`config.mk`:
```
export PLATFORM = ihp-sg13g2
export DESIGN_NAME = reset_sequencer
export DESIGN_NICKNAME = d
export VERILOG_FILES = /design/src/rtl/rst_seq_pkg.sv /design/src/rtl/reset_sync_chain.sv /design/src/rtl/reset_sequencer.sv
export SDC_FILE = /design/constraint.sdc
export NUM_CORES = 1
export LEC_CHECK = 0
export BUFFER_PORTS_ARGS = -buffer_cell sg13g2_buf_4
export CAP_MARGIN = 20
export CORE_ASPECT_RATIO = 0.7
export CORE_MARGIN = 20
export CORE_UTILIZATION = 23
export DETAILED_ROUTE_END_ITERATION = 6
export MAX_ROUTING_LAYER = Metal4
export SLEW_MARGIN = 20
export SYNTH_ARGS = -nofsm -noshare
export SYNTH_HDL_FRONTEND = slang
export SYNTH_SLANG_ARGS = --single-unit
```
`constraint.sdc`:
```
create_clock -name CLK -period 1.7 [get_ports CLK]
set_clock_uncertainty 0.2 [all_clocks]
set_input_delay 0.085 -clock CLK [delete_from_list [all_inputs] [get_ports CLK]]
set_output_delay 0.085 -clock CLK [all_outputs]
set_load 0.05 [all_outputs]
```
`src/rtl/rst_seq_pkg.sv`:
```
// Shared types and sizing helpers for the multi-channel reset sequencer.
// Imported by the sequencer top and anything that needs its state encoding.
package rst_seq_pkg;

  typedef enum logic [1:0] {
    ST_SYNC    = 2'd0,
    ST_HOLD    = 2'd1,
    ST_RELEASE = 2'd2,
    ST_RUN     = 2'd3
  } state_t;

  // Counter must reach the larger of the hold and step intervals.
  function automatic int cnt_width(input int hold_cycles, input int step_cycles);
    int longest;
    longest = (hold_cycles > step_cycles) ? hold_cycles : step_cycles;
    return $clog2(longest + 1);
  endfunction

  // Slot index runs 0..nch, the final value meaning every slot has completed.
  function automatic int slot_width(input int nch);
    return $clog2(nch + 1);
  endfunction

endpackage

```
`src/rtl/reset_sync_chain.sv`:
```
// Async-assert / sync-deassert reset synchroniser; o_rst_s is the last stage.
// Even a sub-cycle pulse on i_rst sets every stage, forcing a full release delay.
module reset_sync_chain #(
  parameter int SYNC_STAGES = 2
) (
  input  logic i_clk,
  input  logic i_rst,
  output logic o_rst_s
);

  logic [SYNC_STAGES-1:0] r_chain;

  // NOTE: sequential state uses non-blocking (<=) so every flop samples the
  // pre-edge value of its neighbour; blocking here would collapse the chain.
  always_ff @(posedge i_clk or posedge i_rst) begin
    if (i_rst) begin
      r_chain <= '1;
    end else begin
      r_chain <= {r_chain[SYNC_STAGES-2:0], 1'b0};
    end
  end

  assign o_rst_s = r_chain[SYNC_STAGES-1];

endmodule

```
`src/rtl/reset_sequencer.sv`:
```
// Releases NCH per-domain resets one at a time after a synchronised hold period,
// with software re-sequencing, a per-channel enable mask and done/busy status.
module reset_sequencer
  import rst_seq_pkg::*;
#(
  parameter int NCH         = 4,
  parameter int SYNC_STAGES = 2,
  parameter int HOLD_CYCLES = 16,
  parameter int STEP_CYCLES = 4
) (
  input  logic           CLK,
  input  logic           IN_RST,
  input  logic           SW_RST,
  input  logic [NCH-1:0] CH_EN,
  output logic [NCH-1:0] OUT_RST,
  output logic           RST_DONE,
  output logic           BUSY
);

  localparam int CW = cnt_width(HOLD_CYCLES, STEP_CYCLES);
  localparam int SW = slot_width(NCH);

  localparam logic [CW-1:0] HOLD_LAST = CW'(HOLD_CYCLES - 1);
  localparam logic [CW-1:0] STEP_LAST = CW'(STEP_CYCLES - 1);
  localparam logic [SW-1:0] SLOT_END  = SW'(NCH);

  state_t         r_state, w_state_next;
  logic [CW-1:0]  r_cnt,   w_cnt_next;
  logic [SW-1:0]  r_slot,  w_slot_next;
  logic [NCH-1:0] r_out,   w_out_next;
  logic           r_done,  w_done_next;
  logic           w_rst_s;

  reset_sync_chain #(
    .SYNC_STAGES(SYNC_STAGES)
  ) u_sync (
    .i_clk  (CLK),
    .i_rst  (IN_RST),
    .o_rst_s(w_rst_s)
  );

  always_ff @(posedge CLK or posedge IN_RST) begin
    if (IN_RST) begin
      r_state <= ST_SYNC;
      r_cnt   <= '0;
      r_slot  <= '0;
      r_out   <= '1;
      r_done  <= 1'b0;
    end else begin
      r_state <= w_state_next;
      r_cnt   <= w_cnt_next;
      r_slot  <= w_slot_next;
      r_out   <= w_out_next;
      r_done  <= w_done_next;
    end
  end

  // NOTE: every signal driven here gets a default first, so no path through
  // the case leaves one unassigned and no latch is inferred.
  always_comb begin
    w_state_next = r_state;
    w_cnt_next   = r_cnt;
    w_slot_next  = r_slot;
    w_out_next   = r_out;

    case (r_state)
      ST_SYNC: begin
        if (!w_rst_s) begin
          w_state_next = ST_HOLD;
          w_cnt_next   = '0;
        end
      end

      ST_HOLD: begin
        w_out_next = '1;
        if (r_cnt == HOLD_LAST) begin
          w_state_next = ST_RELEASE;
          w_cnt_next   = '0;
          w_slot_next  = '0;
        end else begin
          w_cnt_next = r_cnt + 1'b1;
        end
      end

      ST_RELEASE: begin
        // Channels already released fall back into reset if their enable drops.
        w_out_next = r_out | ~CH_EN;
        if (r_slot == SLOT_END) begin
          w_state_next = ST_RUN;
        end else if (r_cnt == STEP_LAST) begin
          w_cnt_next  = '0;
          w_slot_next = r_slot + 1'b1;
          for (int k = 0; k < NCH; k++) begin
            if (r_slot == SW'(k)) w_out_next[k] = ~CH_EN[k];
          end
        end else begin
          w_cnt_next = r_cnt + 1'b1;
        end
      end

      ST_RUN: begin
        w_out_next = r_out | ~CH_EN;
      end
    endcase

    // Software re-reset beats any slot completion on the same edge.
    if (SW_RST && (r_state != ST_SYNC)) begin
      w_state_next = ST_HOLD;
      w_cnt_next   = '0;
      w_out_next   = '1;
    end

    w_done_next = (w_state_next == ST_RUN);
  end

  assign OUT_RST  = r_out;
  assign RST_DONE = r_done;
  assign BUSY     = ~r_done;

endmodule

```
Yosys cells after proc, flatten, opt, wreduce, memory -nomap -nowiden
Index checks and enable logic that the tools add are counted.
{"block": "totals", "regBits": 17, "inputBits": 7, "output_inout_bits": 6, "word_cells": 62}
{"block": "op_classes", "n_addsub": 2, "n_eq_ne": 15, "muxes": 23, "bitwise": 7, "reduce_logical": 9}
{"cell": "$mux 5", "n": 5}
{"cell": "$pmux 5 s3", "n": 1}
{"cell": "$mux 4", "n": 3}
{"cell": "$pmux 4 s3", "n": 1}
{"cell": "$mux 3", "n": 3}
{"cell": "$mux 2", "n": 4}
{"cell": "$reduce_bool 4->1", "n": 2}
{"cell": "$eq 2x2->1 const B", "n": 3}
{"cell": "$eq 3x2->1 const B", "n": 2}
{"cell": "$ne 2x2->1 const B", "n": 3}
{"cell": "$ne 3x3->1 const B", "n": 2}
{"cell": "$pmux 2 s3", "n": 1}
{"cell": "$pmux 3 s2", "n": 1}
{"cell": "$add 5x1->5 const B", "n": 1}
{"cell": "$eq 5x2->1 const B", "n": 1}
{"cell": "$eq 5x4->1 const B", "n": 1}
{"cell": "$not 1->1", "n": 5}
{"cell": "$mux 1", "n": 4}
{"cell": "$not 4->4", "n": 1}
{"cell": "$or 4x4->4", "n": 1}
{"cell": "$reduce_and 4->1", "n": 1}
{"cell": "$reduce_bool 2->1", "n": 2}
{"cell": "$add 3x1->3 const B", "n": 1}
{"cell": "$eq 3x1->1 const B", "n": 1}
{"cell": "6 further kinds", "n": 6}

Depth between registers and ports, before layout
Gate-level depths: netlist of run 1.
{"block": "logic_depth", "word_depth": 7, "ltp_mapped": 6, "depth_no_buf": 4}

By module
Synthesis of run 1 repeated with hierarchy kept, for this count alone.
{"block": "unflattened", "hier_cells": 120, "area_unflattened_um2": 1754.4}
{"mod": "reset_sequencer", "n_inst": 1, "cells_each": 115, "area_per_inst_um2": 1634.7, "seq_area_each_um2": 734.8}
{"mod": "reset_sync_chain", "n_inst": 1, "cells_each": 5, "area_per_inst_um2": 119.8, "seq_area_each_um2": 98.0}

Worst setup path after synthesis of run 1
No wires, ideal clock.
{"block": "synth_timing", "path_type": "register -> register", "from": "register r_state[1]", "to": "register r_cnt[0]", "setup_ps": 120, "arrival_time_ps": 723, "required_time_ps": 1380, "path_slack_ps": 658, "path_stages_with_launch": 6, "n_path_buf": 1, "synth_period_minus_slack_ps": 1042, "path_cell_list": "dfrbpq_1 > nor2b_2 > buf_8 > nand3b_1 > a21oi_1 > nand2b_1"}
{"block": "synth_between", "elab_chain_cells": 4, "elab_cells_between_ends": 11, "classes_between": "eq/ne: 4; mux: 2; reduce/logical: 5"}
{"element": "from (decl)", "line": "reset_sequencer.sv:27", "source": "state_t r_state, w_state_next;"}
{"element": "from (signal assigned)", "line": "reset_sequencer.sv:50", "source": "r_state <= w_state_next;"}
{"element": "$reduce_bool 2->1", "line": "reset_sequencer.sv:107", "source": "if (SW_RST && (r_state != ST_SYNC)) begin"}
{"element": "$logic_and 1x1->1", "line": "reset_sequencer.sv:107"}
{"element": "$ne 3x3->1 (no source line) or $reduce_bool 4->1 (tied branches)"}
{"element": "$reduce_and 3->1 (no source line)"}
{"element": "to (signal assigned)", "line": "reset_sequencer.sv:51", "source": "r_cnt <= w_cnt_next;"}
{"element": "to (decl)", "line": "reset_sequencer.sv:28", "source": "logic [CW-1:0] r_cnt, w_cnt_next;"}
Parallel ways exist; a longest one is shown, timed or not.
A chain may end at the register's enable or synchronous reset.

Worst setup path in the final report of run 1
{"block": "layout_timing", "from": "register r_state[0]", "to": "register r_slot[0]"}
{"block": "layout_between", "elab_chain_cells": 3, "elab_cells_between_ends": 8, "classes_between": "eq/ne: 5; mux: 1; reduce/logical: 2"}
{"element": "$eq 2x2->1 or $eq 2x1->1 (tied branches)", "line": "reset_sequencer.sv:66", "source": "case (r_state)"}
{"element": "$ne 2x2->1 (no source line) or $reduce_bool 2->1 (tied branches)"}
{"element": "$reduce_and 4->1 (no source line)"}
{"element": "to (signal assigned)", "line": "reset_sequencer.sv:52", "source": "r_slot <= w_slot_next;"}
{"element": "to (decl)", "line": "reset_sequencer.sv:29", "source": "logic [SW-1:0] r_slot, w_slot_next;"}
Parallel ways exist; a longest one is shown, timed or not.

==> reports/summary.txt, run 1 <==
Wl on Metal2 - 1455 µm
Post-CTS Setup Inserts - 0
Commonest non-fill, non-tap cell in the layout - inv_1
DR vias - 955
Min-delay src - OUT_RST[0]$_DFFE_PP1P_
Hold worst-path end - OUT_RST[0]$_DFFE_PP1P_
Initial antenna violation count - 0
Tapcells - 0
Min cycle time layout - 1310 ps
DRT Pass-1 Iters - 4
Post-Route Utilization - 28.64%
Io pins - 13
Top-area cell type share of the netlist area - 44.39%
Slew margin rel. - 89.24%
Worst slew pin tran - 269.8 ps
Routed wl Metal4 - 33 µm
First-pass GRT wire length - 5371 µm
Grt total ovfl - 0
Syn Area/Cell - 15.13 µm²
Leak pwr - 351.1 nW
Setup crit start - r_state[0]$_DFF_PP0_
Post_cts resized - 0
Worst path cell trace - buf_1 > nor2b_1 > a22oi_1 > nor2_1 > mux2_1
GRT Overall Usage - 3.904%
Clk root buf - buf_4
Ys Warns - 1
Yosys cell types - 31
Pin count of the biggest net entering global routing - 9
Fillers - 535
Reg clk slew, reported paths - 40 ps
Fin Setup TNS - 0 ps
DPL Wire Length - 2537 µm
Crit-path leading delay family - flip-flops
Worst Hold Class - register to register
RSZ-0062 raised after global routing - false
CTS sink cnt - 17
Final net count - 158
Critical path endpoint category - register
Clock tree buffer depth - 2
DRC Markers - 0
Clk Latency, worst-skew pair - 190 ps
Register area share after synthesis - 44.39%
Post-Syn Nets - 131
Hold path cells - 2
CP max stage delay - 260 ps
Post-synth top area cell - dfrbpq_1
Crit path DAT - 1190 ps
Hold slack - 95.96 ps
Synthesized instance count - 124
FP Rows - 19
Seq cells post-synth - 17
Final setup fails - 0
RR Endpoint - r_slot[0]$_DFFE_PP0P_
Power Density - 364.9 nW/µm²
Die area - 17100 µm²
Vias in the first global route - 1007
Input/output buffers - 12
Startpoint Class - register
Count of max-cap constraint violations - 0
CP Class - register to register
H-Tree Depth - 2
Peak VDD IR - 0.002252 V
Die Wd - 147.9 µm
Hold Vio Cnt, Final - 0
Routed Antenna Nets - 0
Crit path max-delay cell type - dfrbpq_1
Share of cells above drive strength 1 - 16.45%
Worst-path fanout max - 8
Most frequent cells in the layout - 20 x inv_1, 17 x dfrbpq_1, 17 x buf_4
Final period utilization - 77.05%
Routed WL per cell - 21.64 µm
WP buf/inv - 1
Mean number of vias per cell - 6.283
DRT iter0 DRCs - 25
Core ar. - 7722 µm²
Metal3 wire len - 1800 µm
CTS buffer count - 5
Crit path required time - 1580 ps
Initial core utilization - 24.30%
Synth-to-layout area growth - 17.89%
TritonCTS clock tree - done
Max-fanout violation count - 0
Routed wire length - 3289 µm
Outcome - completed
Max-slew violations - 0
Diodes inserted - 0
Reg2Reg Depth - 5
GPL Wtd Cong - 0.5708
Peak Freq - 0.7634 GHz
Synth top area cells - dfrbpq_1 44%, o21ai_1 5.3%, inv_1 4.9%, nor2_1 4.3%, nand4_1 4.1%
FF-to-FF setup slack - 390 ps
Die Y - 115.6 µm
Mapped Area - 1876 µm²
Worst R2R Start - r_state[0]$_DFF_PP0_
[power by group]
group          internal [mW]  total [mW]  switching [mW]
clock network          0.113       0.217           0.103
registers              0.543       0.548         0.00479
logic                 0.0221      0.0425          0.0203
total                  0.679       0.807           0.128
[worst min-delay path: stages (launching register included)]
cell and delay [ps]:
dfrbpq_1 180, o21ai_1 40, o21ai_1 40
[state kept, by name, indices dropped and copies added (netlist names)]
name / flops
r_cnt: 5
OUT_RST: 4
RST_DONE: 1
r_slot: 3
u_sync.r_chain: 2
r_state: 2
[synthesized netlist by cell type]
library cell / n
or2_1: 2
nand4_1: 7
a221oi_1: 5
or3_1: 1
mux2_1: 1
nor4_2: 1
nor4_1: 2
xnor2_1: 1
tiehi: 1
a21o_1: 1
buf_8: 2
a21oi_2: 1
nor2_2: 2
a21oi_1: 6
nor2_1: 11
nand2_1: 3
nor2b_2: 3
nor2b_1: 3
nand3_1: 6
buf_4: 2
nand3b_1: 2
nand2b_1: 2
nor3_1: 7
nor3_2: 1
a22oi_1: 1
o21ai_1: 11
buf_2: 1
inv_1: 17
dfrbpq_1: 17
and3_1: 2
and2_1: 2
[worst max path at each step]
stage                     depth (start not counted)  slack [ps]                    end
after floorplan                                   5         660   r_cnt[0]$_DFFE_PP0P_
after global placement                            5         410  r_slot[0]$_DFFE_PP0P_
after detailed placement                          5         400  r_slot[0]$_DFFE_PP0P_
after CTS                                         5         390  r_slot[0]$_DFFE_PP0P_
after global routing                              5         280  r_slot[0]$_DFFE_PP0P_
final                                             5         390  r_slot[0]$_DFFE_PP0P_
[stage by stage]
step                instances  setup slack (ps)  instance area, µm²  total power, mW
global placement          137             410.7                2009           0.5870
CTS                       152             391.1                2212           0.8107
global route              152             284.2                2212           0.8323
floorplan                 124             657.6                1876           0.5738
detailed placement        137             401.1                2009           0.5866
finish                    152             390.1                2212           0.8071
[layout make-up]
cell class,instances,area (µm²),area share [%]
clock buffers,5,72.58,3.281
clock inverters,3,16.33,0.7383
inverters,17,92.53,4.184
multi-input cells,84,858.2,38.80
flip-flops and latches,17,832.8,37.65
tie cells,1,7.258,0.3281
repair buffers,25,332.0,15.01
[per-layer routing]
layer	part of all wire, %	vias up	track usage, %
Metal5	0	-	-
Metal4	1.0	0	0
Metal3	55	13	5.741
Metal2	44	444	5.445
Metal1	-	498	-
[logic make-up after synthesis]
| kind of cell | Yosys count | synth area share, % |
|---|---|---|
| compound gates | 25 | 14.12 |
| xor+xnor | 1 | 0.7737 |
| buf+inv | 22 | 9.478 |
| flops | 17 | 44.39 |
| mux | 1 | 0.9671 |
| other cells | 1 | 0.3869 |
| simple gates | 57 | 29.88 |
[what timing repair did]
| item | 4_1_cts | 5_1_grt |
|---|---|---|
| endpoints found under the hold margin | 10 | 0 |
| setup endpoints to repair | 0 | 0 |
| hold buffers | 7 | 0 |
No activity file was read; power rests on OpenSTA's default activity.
==> run 2, diff against run 1 <==
==> constraint.sdc (replaced) <==
create_clock -name CLK -period 1.2 [get_ports CLK]
set_clock_uncertainty 0.2 [all_clocks]
set_input_delay 0.06 -clock CLK [delete_from_list [all_inputs] [get_ports CLK]]
set_output_delay 0.06 -clock CLK [all_outputs]
set_load 0.05 [all_outputs]
==> run 2 against run 1 <==
Effect of this change: wire length is 11% higher; setup slack worse by 350 ps; cell area is 5.7% higher; utilization is 1.6 points higher; register-to-register slack worse by 330 ps; sequential power is 41% higher; die area stayed put; critical path depth is 2 higher; first-iteration DRC count is 130% higher; combinational power is 66% higher; non-clock buffer count is 12 higher; via count is 3.0% higher.
==> reports/summary.txt, run 2 (same netlist as run 1, synthesis figures left out) <==
Post-Route Utilization - 30.26%
Post-Layout Cell Count - 164
Worst slew pin tran - 239.4 ps
Placed cell areas - 2119 µm²
CTS sink cnt - 17
Most frequent cells in the layout - 20 x inv_1, 17 x buf_4, 14 x dfrbpq_1
Diodes inserted - 0
Net Sw Frac - 16.35%
DRT Pass-1 Iters - 4
Routed WL per cell - 22.21 µm
FF-to-FF setup slack - 60 ps
Clk Latency, worst-skew pair - 190 ps
CTS buffer count - 5
RSZ-0062 raised after global routing - true
Grt total ovfl - 0
Slew margin rel. - 90.45%
Clk root buf - buf_4
Synth-to-layout area growth - 24.56%
Final instance area - 2337 µm²
Max-fanout violation count - 0
Peak Freq - 0.8601 GHz
Min cycle time layout - 1163 ps
Initial core utilization - 24.30%
DRT iter0 DRCs - 57
Die area - 17100 µm²
Initial antenna violation count - 0
Pin count of the biggest net entering global routing - 9
Post-place setup slack - 24.95 ps
RR Endpoint - r_slot[0]$_DFFE_PP0P_
Max reg flops - 5
Startpoint Class - input port
Final setup fails - 0
Worst-path fanout max - 8
Hold Vio Cnt, Final - 0
FP Rows - 19
Power Density - 495.3 nW/µm²
Biggest register - r_cnt
Commonest non-fill, non-tap cell in the layout - inv_1
Routed wire length - 3642 µm
Final net count - 170
Core ar. - 7722 µm²
DR vias - 984
GPL Wtd Cong - 0.5685
Final period utilization - 96.89%
Outcome - completed
Routed Antenna Nets - 0
Critical path endpoint category - register
Worst R2R Start - r_cnt[4]$_DFFE_PP0P_
Input/output buffers - 12
Io pins - 13
Sw Pwr - 0.1892 mW
Fillers - 526
Cells after DPL - 147
Clock tree buffer depth - 2
First-pass GRT wire length - 5731 µm
Mean number of vias per cell - 6.000
Vias in the first global route - 1031
Reg2Reg Depth - 5
Reg clk slew, reported paths - 40 ps
Fin Setup TNS - 0 ps
Crit path DAT - 1040 ps
Comb power frac - 6.1%
Die Wd - 147.9 µm
TritonCTS clock tree - done
DRC Markers - 0
Crit path required time - 1080 ps
Flop pwr share - 66.9%
Leak pwr - 345.9 nW
DPL Wire Length - 2735 µm
Share of cells above drive strength 1 - 21.34%
Die Y - 115.6 µm
Peak VDD IR - 0.003101 V
H-Tree Depth - 2
Clk network pwr share - 27.0%
Tapcells - 0
Worst Hold Class - input port to asynchronous set/reset pin
Internal power - 0.9679 mW
GRT Overall Usage - 4.082%
Count of max-cap constraint violations - 0
CP Class - input port to register
Final WS setup - 37.32 ps
Max-slew violations - 0
[run 2: changes by cell type in the layout (fill, tap and decap cells not counted)]
| cell | before | now |
|---|---|---|
| buf_1 | 6 | 12 |
| dfrbpq_2 | 0 | 3 |
| dlygate4sd3_1 | 7 | 6 |
| dfrbpq_1 | 17 | 14 |
| buf_8 | 0 | 2 |
| buf_2 | 0 | 5 |
[run 2: layer usage]
metal / part of all wire [%] / wire length, µm / GRT usage, % / vias to the layer above
Metal5: 0 / 0 / - / -
Metal4: 2.7 / 100 / 0 / 0
Metal3: 53 / 1918 / 5.865 / 20
Metal2: 45 / 1623 / 5.870 / 442
Metal1: - / - / - / 522
[run 2: repair_timing]
| action | 4_1_cts | 5_1_grt |
|---|---|---|
| setup buffers | 1 | 2 |
| resized for setup | 0 | 4 |
| hold buffers | 6 | 0 |
| pin swaps | 1 | 4 |
| endpoints found under the hold margin | 11 | 0 |
| setup endpoints to repair | 1 | 12 |
[run 2: through the flow]
stage               hold WS, ps  power, mW
finish                    64.92      1.157
detailed placement       -13.39     0.8387
floorplan                -28.33     0.8128
CTS                       71.76      1.160
global route              77.45      1.194
global placement         -14.62     0.8388
[run 2: worst max-delay path, stage by stage]
cell and delay (ps):
dlygate4sd3_1 360, buf_4 100, nor2b_2 110, nand3b_1 100
buf_1 140, a21oi_1 90, nand2b_1 80
[run 2: cell type report]
cell class / count / area (µm²) / share of cell area (%)
timing repair buffer: 37 / 451.8 / 19.33
tie: 1 / 7.258 / 0.3106
multi-input combinational: 84 / 858.2 / 36.72
sequential: 17 / 838.3 / 35.87
clock buffer: 5 / 72.58 / 3.106
clock inverter: 3 / 16.33 / 0.6988
inverter: 17 / 92.53 / 3.960
[run 2: how the worst max path moves through the flow]
stage | startpoint | end | slack [ps] | cells past startpoint
detailed placement | r_cnt[0]$_DFFE_PP0P_ | r_cnt[4]$_DFFE_PP0P_ | 20 | 5
finish | SW_RST | r_cnt[0]$_DFFE_PP0P_ | 40 | 7
floorplan | r_state[1]$_DFF_PP0_ | r_cnt[0]$_DFFE_PP0P_ | 160 | 5
global route | r_cnt[4]$_DFFE_PP0P_ | r_slot[1]$_DFFE_PP0P_ | -2 | 5
CTS | r_state[1]$_DFF_PP0_ | OUT_RST[3]$_DFFE_PP1P_ | 40 | 4
global placement | r_cnt[1]$_DFFE_PP0P_ | r_cnt[4]$_DFFE_PP0P_ | 10 | 5
[run 2: power groups by stage]
stage	clock [mW]	sequential, mW	combinational [mW]
2_1_floorplan	0	0.783	0.0298
3_3_place_gp	0	0.782	0.0569
3_5_place_dp	0	0.782	0.0569
4_1_cts	0.318	0.773	0.0691
5_1_grt	0.344	0.774	0.0760
6_report	0.313	0.774	0.0705
==> run 3, diff against run 2 <==
--- a/config.mk
+++ b/config.mk
@@ -11,8 +11,10 @@
 export CORE_MARGIN = 20
 export CORE_UTILIZATION = 23
 export DETAILED_ROUTE_END_ITERATION = 6
+export GPL_TIMING_DRIVEN = 0
 export MAX_ROUTING_LAYER = Metal4
 export SLEW_MARGIN = 20
 export SYNTH_ARGS = -nofsm -noshare
 export SYNTH_HDL_FRONTEND = slang
 export SYNTH_SLANG_ARGS = --single-unit
+export TNS_END_PERCENT = 10
==> run 3 against run 2 <==
Effect of this change: register-to-register slack worse by 30 ps; critical path depth fell by 2; the flow now finishes with violations (negative hold slack); die area stayed put.
==> reports/summary.txt, run 3 (same netlist as run 1, synthesis figures left out) <==
Comb power frac - 6.1%
Mean number of vias per cell - 5.843
Diodes inserted - 0
Worst slew pin tran - 235.8 ps
RSZ-0062 raised after global routing - true
Initial antenna violation count - 0
Min cycle time layout - 1172 ps
Clk network pwr share - 26.2%
Worst-path fanout max - 6
Worst Hold Class - input port to register
Routed WL per cell - 22.57 µm
Die Wd - 147.9 µm
Peak VDD IR - 0.004766 V
Routed Antenna Nets - 0
Crit path DAT - 1030 ps
Hold path cells - 2
Max reg flops - 5
Final setup fails - 0
Clk root buf - buf_4
Initial core utilization - 24.30%
Io pins - 13
DPL Wire Length - 2717 µm
Die Y - 115.6 µm
Input/output buffers - 11
Vias in the first global route - 1024
Sequential cell area - 841.9 µm²
Outcome - finished, violations left
Hold Vio Cnt, Final - 10
TritonCTS clock tree - done
Startpoint Class - register
DR vias - 1005
Final period utilization - 97.69%
Area of the multi-input gates - 889.1 µm²
Placed cell areas - 2072 µm²
Biggest register - r_cnt
Critical path endpoint category - register
CP Class - register to register
Tapcells - 0
Slew margin rel. - 90.59%
Hold slack - -193.6 ps
Failing checks - negative hold slack
Max-fanout violation count - 0
CTS hold repair buffers - 7
Final instance area - 2506 µm²
FP Rows - 19
Power Density - 458.9 nW/µm²
Reg clk slew, reported paths - 40 ps
Internal power - 0.9699 mW
Fillers - 521
Net Sw Frac - 15.62%
CTS sink cnt - 17
H-Tree Depth - 2
Grt total ovfl - 0
Sw Pwr - 0.1797 mW
DRC Markers - 0
Crit path required time - 1060 ps
Fin Setup TNS - 0 ps
DRT iter0 DRCs - 48
Core ar. - 7722 µm²
Final net count - 178
Die area - 17100 µm²
Flop pwr share - 67.7%
Count of max-cap constraint violations - 0
GRT Overall Usage - 4.300%
Synth-to-layout area growth - 33.56%
CTS buffer count - 5
Routed wire length - 3882 µm
Reg2Reg Depth - 5
GPL Wtd Cong - 0.5732
Pin count of the biggest net entering global routing - 9
Most frequent cells in the layout - 20 x inv_1, 20 x buf_4, 15 x buf_1
Leak pwr - 338.2 nW
Clk Latency, worst-skew pair - 190 ps
First-pass GRT wire length - 5824 µm
Share of cells above drive strength 1 - 27.33%
Peak Freq - 0.8530 GHz
DRT Pass-1 Iters - 4
Max-slew violations - 0
Clock tree buffer depth - 2
run 3: cell types whose count changed in the layout (fill, tap and decap cells not counted), sizes merged:
cell / change
dlygate4sd3: +1
buf: +7
run 3: path summary, 6_finish.rpt:
kind	end	from	slack, ps
worst min register to register	OUT_RST[3]$_DFFE_PP1P_	OUT_RST[3]$_DFFE_PP1P_	90
worst max-delay path	r_slot[1]$_DFFE_PP0P_	r_cnt[3]$_DFFE_PP0P_	30
max in group asynchronous	OUT_RST[1]$_DFFE_PP1P_	IN_RST	340
min in group asynchronous	r_state[1]$_DFF_PP0_	IN_RST	160
worst max register to register	r_slot[1]$_DFFE_PP0P_	r_cnt[3]$_DFFE_PP0P_	30
worst min-delay path	r_state[1]$_DFF_PP0_	SW_RST	-190
run 3: cell type report:
cell class | count | area share (%)
plain buffers | 5 | 3.621
clock buffers | 5 | 2.896
clock inverters | 3 | 0.6517
inverters | 17 | 3.693
multi-input cells | 84 | 35.48
flip-flops and latches | 17 | 33.60
tie cells | 1 | 0.2896
repair buffers | 40 | 19.77
run 3: power by group through the flow:
stage	registers, mW	logic, mW	clock network, mW
2_1_floorplan	0.783	0.0298	0
3_3_place_gp	0.785	0.0457	0
3_5_place_dp	0.785	0.0480	0
4_1_cts	0.777	0.0620	0.315
5_1_grt	0.777	0.0763	0.342
6_report	0.778	0.0701	0.302
run 3: worst max-delay path: stages (launching register included):
cell and delay, ps:
dfrbpq_1 230, or2_1 170, buf_1 100, nor4_2 170, nand3_1 120, o21ai_1 50
run 3: routing by layer:
metal / vias up / wire [µm] / GRT usage (%) / part of all wire, %
Metal5: - / 0 / - / 0
Metal4: 0 / 88 / 0 / 2.3
Metal3: 17 / 2052 / 6.402 / 53
Metal2: 450 / 1741 / 5.896 / 45
Metal1: 538 / - / - / -
run 3: timing repair:
item,4_1_cts,5_1_grt
pin swaps,5,10
endpoints found under the setup margin,13,11
hold endpoints to repair,15,10
setup buffers,3,14
resized for setup,10,11
run 3: metrics by stage:
stage	power [mW]	setup slack (ps)	hold slack, ps	utilization (%)	std cells
3_5_place_dp	0.8331	-136.8	-13.12	26.83	140
6_report	1.150	27.72	-193.6	32.45	172
2_1_floorplan	0.8128	157.6	-28.33	-	124
3_3_place_gp	0.8306	-22.12	-15.40	26.36	135
5_1_grt	1.196	-33.54	-206.8	32.45	172
4_1_cts	1.154	11.73	-202.4	30.19	158
